[src/rtl/reg_file_wb.sv]
// MIPS write-back register file: 32 x DW registers, two combinational read ports,
// one synchronous write port with integrated write-back mux. Optional macro: RF_BYPASS_EN.
module reg_file_wb #(
  parameter int NREG = 32,
  parameter int DW   = 32
) (
  input  logic          clk_RF,
  input  logic          rstn_RF,
  input  logic [2:0]    wb_RF,
  input  logic [4:0]    wrAddr_RF,
  input  logic [DW-1:0] aluData_RF,
  input  logic [DW-1:0] memData_RF,
  input  logic [4:0]    rs_RF,
  input  logic [4:0]    rt_RF,
  output logic [DW-1:0] data1RF,
  output logic [DW-1:0] data2RF,
  output logic [DW-1:0] wbDataRF,
  output logic [15:0]   wrCountRF
);

  logic [DW-1:0] regs_q [NREG];
  logic [DW-1:0] regs_d [NREG];
  logic [15:0]   cnt_q, cnt_d;
  logic          commit;
  logic [DW-1:0] rd1, rd2;

  assign wbDataRF  = wb_RF[1] ? memData_RF : aluData_RF;
  assign commit    = rstn_RF && wb_RF[0] && (wrAddr_RF != 5'd0);
  assign wrCountRF = cnt_q;

  always_comb begin
    // NOTE: every always_comb target gets a default first, so no path can infer a latch.
    regs_d = regs_q;
    cnt_d  = cnt_q;
    if (!rstn_RF) begin
      regs_d = '{default: '0};
      cnt_d  = '0;
    end else if (commit) begin
      regs_d[wrAddr_RF] = wbDataRF;
      cnt_d             = cnt_q + 16'd1;
    end
  end

  // NOTE: the whole array is cleared by reset on purpose; software expects all GPRs to read 0.
  always_ff @(posedge clk_RF) begin
    // NOTE: sequential state uses non-blocking assignments so all flops update together.
    regs_q <= regs_d;
    cnt_q  <= cnt_d;
  end

  // R0 is hardwired to zero regardless of what the array holds.
  assign rd1 = (rs_RF == 5'd0) ? '0 : regs_q[rs_RF];
  assign rd2 = (rt_RF == 5'd0) ? '0 : regs_q[rt_RF];

`ifdef RF_BYPASS_EN
  assign data1RF = (commit && (rs_RF == wrAddr_RF)) ? wbDataRF : rd1;
  assign data2RF = (commit && (rt_RF == wrAddr_RF)) ? wbDataRF : rd2;
`else
  assign data1RF = rd1;
  assign data2RF = rd2;
`endif

endmodule
[config.mk]
export PLATFORM = ihp-sg13g2
export DESIGN_NAME = reg_file_wb
export DESIGN_NICKNAME = d
export VERILOG_FILES = /design/src/rtl/reg_file_wb.sv
export SDC_FILE = /design/constraint.sdc
export NUM_CORES = 2
export LEC_CHECK = 0
export BUFFER_PORTS_ARGS = -buffer_cell sg13g2_buf_2
export CORE_MARGIN = 20
export CORE_UTILIZATION = 35
export CTS_BUF_LIST = sg13g2_buf_8
export DETAILED_ROUTE_END_ITERATION = 8
export PLACE_DENSITY = 0.47
export SLEW_MARGIN = 20
export SYNTH_ARGS = -nofsm -noshare
export SYNTH_HDL_FRONTEND = slang
export SYNTH_SLANG_ARGS = --single-unit
[constraint.sdc]
create_clock -name clk_RF -period 1.6 [get_ports clk_RF]
set_clock_uncertainty 0.1 [all_clocks]
set_input_delay 0.08 -clock clk_RF [delete_from_list [all_inputs] [get_ports clk_RF]]
set_output_delay 0.08 -clock clk_RF [all_outputs]
set_load 0.02 [all_outputs]
==> results.yml <==
drt:
  routed_wl_um: 335000
  firstDrtPassIters: 5
  ant_nets: 0
  dr.first_iter.drc_count: 2917
  routedWlPerCell_um: 40.2
  vias: 50900
  routed_via_density: 6.12
  drc: 0
yosys:
  yosys.area.top_type_share: 0.420
  synth.area.top_cells: "dfrbpq_1, mux4_1, o21ai_1"
  synth_area_leader_cell: "dfrbpq_1"
  synth_top_flop_cell: "dfrbpq_1"
  synthTopCellsByCount: "nor2_1, o21ai_1, dfrbpq_1"
  synth_cell_types: 38
  syn_inst: 6067
  synth-seq-area-share: 0.420
  yosys_warnings: 1
  ys_seq_elements: 1008
  synth_most_common_cell: "nor2_1"
  syn_area_um2: 117000
  syn_area_per_cell_um2: 19.4
job:
  cap_viol_max_count: 0
final_layout:
  fin_util: 0.417
  area_growth_pct: 18.1
  fillers: 20300
  drive_gt1_frac: 0.278
  nets: 8379
  fin_cells: 8313
timing:
  slew-limit-headroom: 0.811
  maxSlewViolCount: 0
  timing.final.crit_period_ns: 1.97
  drv_fanout: 1
  max_freq_mhz: 508
  worst_pin_slew_ns: 0.475
  fin_ws_ns: -0.370
  finalHoldViolCount: 0
  period_share: 1.23
  rsz0062_at_grt: "true"
  tns_ns: -6.17
  setup_violations: 53
  whs_ns: 0.0550
worst_hold_path:
  hold_path.class: "in -> reg"
place:
  gp_congestion: 0.504
  port_buffers: 194
  dp.final_hpwl_um: 256000
  placedCellCount: 7905
die:
  die-height_um: 619
  taps: 0
  die_area_um2: 384000
  die_x_um: 619
  ios: 196
  initial_core_util: 0.353
  coreArea_um2: 333000
  rows: 152
critical_path:
  worstPathRequired_ns: 1.42
  slowest_delay_ns: 0.40
  arrival_ns: 1.79
  critPathSlowestCell: "a221oi_1"
  start_kind: "register"
  path_class: "reg -> out"
  crit_fanout: 3
  critPathCaptureType: "primary output"
  worstPathCellList: "mux4_1, nand2_2, nand4_1, o21ai_1, a221oi_1, buf_4, buf_8"
global_route:
  globalRoute.totalOverflow: 0
  grt_usage: 0.109
  grt_max_degree: 17
  grt_pass1_wl_um: 465000
  antenna_found_initial: 15
  first_global_vias: 51500
status:
  violations: "max-fanout violations, negative setup slack"
  status: "complete, but fails checks"
pwr:
  p_leak_uw: 12.9
  ir_drop_mv: 19.7
  powerDensity_nw_per_um2: 406
clock_network:
  cts_buffers: 178
  clk_pin_slew_ns: 0.03
  cts_tree: "built"
  h-tree-depth: 5
  clkSinkCount: 1008
  cts_root_buf: "buf_8"
  clk_latency_ns: 0.51
  clockBufferDepth: 4
[power by group]
| group | internal, µW | total, µW | switching, µW |
|---|---|---|---|
| Combinational | 3000 | 6130 | 3130 |
| Clock | 8360 | 15800 | 7390 |
| Sequential | 34300 | 34400 | 99.7 |
| Total | 45700 | 56300 | 10600 |
[path summary, 6_finish.rpt]
| check | start | endpoint | slack [ns] | cells after the start |
|---|---|---|---|---|
| setup / recovery | regs_q[860] | data2RF[28] | -0.37 | 7 |
| hold / removal | aluData_RF[8] | regs_q[872] | 0.05 | 8 |
| setup reg to reg | wrCountRF[0] | wrCountRF[15] | 0.24 | 7 |
| hold reg to reg | regs_q[413] | regs_q[413] | 0.24 | 2 |
[per-layer routing]
layer | part of all wire | up-vias | track usage | routed length, µm
Metal5 | 0.00095 | - | 0.0000435 | 319
Metal2 | 0.51 | 24000 | 0.254 | 170000
Metal4 | 0.029 | 27 | 0.00305 | 9740
Metal1 | - | 25800 | - | -
Metal3 | 0.46 | 1109 | 0.186 | 155000
[cell usage in the layout, fill, tap and decap left out, drive strengths merged]
cell type    count
buf           1838
nor2          1070
o21ai         1023
nand2         1022
tiehi         1008
dfrbpq        1008
mux4           445
mux2           231
nor3            81
dlygate4sd3     78
a21oi           76
a221oi          64
inv             60
a22oi           57
and2            55
nor2b           52
nand3           50
nand2b          35
nand4           15
xnor2           11
nor4            11
nand3b           8
xor2             4
or2              3
and3             3
antennanp        2
or4              1
and4             1
or3              1
[through the flow]
| step | area [µm²] | total power, µW | worst slack [ns] |
|---|---|---|---|
| 5_1_grt | 139000 | 57800 | -0.645 |
| 3_3_place_gp | 130000 | 40500 | -0.471 |
| 2_1_floorplan | 125000 | 38500 | 0.342 |
| 6_report | 139000 | 56300 | -0.370 |
| 3_5_place_dp | 130000 | 40500 | -0.457 |
| 4_1_cts | 138000 | 56300 | -0.553 |
[sequential cells by signal, indices dropped and copies added, names as in the netlist]
name,flops
wrCountRF,16
regs_q,992
[logic make-up after synthesis]
kind of cell | Yosys count | share of synthesized area
other | 1 | 0.0000618
multiplexers | 676 | 0.180
AO/OA/AOI/OAI | 1220 | 0.0988
AND/OR/NAND/NOR | 2408 | 0.174
buffers and inverters | 739 | 0.125
XOR/XNOR | 15 | 0.00185
flip-flops | 1008 | 0.420
[worst max-delay path, delay by kind of cell (launching register included)]
| family | cells | cell delay (ns) |
|---|---|---|
| compound gates | 2 | 0.48 |
| buf+inv | 2 | 0.30 |
| flops | 1 | 0.20 |
| mux | 1 | 0.17 |
| simple gates | 2 | 0.14 |
[repair_timing]
item                       4_1_cts  5_1_grt
gates resized for setup        530      119
setup endpoints to repair       64       91
hold endpoints to repair       423       21
setup buffers                  124       45
hold buffers                    78        4
pin swaps                      142       97
[cell type report]
| type | count | area, µm² | area share |
|---|---|---|---|
| Inverter | 44 | 247 | 0.00178 |
| Sequential cell | 1008 | 50100 | 0.361 |
| Timing Repair Buffer | 1736 | 22800 | 0.165 |
| Clock buffer | 180 | 4250 | 0.0306 |
| Clock inverter | 16 | 96.2 | 0.000693 |
| Antenna cell | 2 | 10.9 | 0.0000785 |
| Tie cell | 1008 | 7320 | 0.0528 |
| Multi-Input combinational cell | 4319 | 53900 | 0.388 |
No activity file was read; power rests on OpenSTA's default activity.
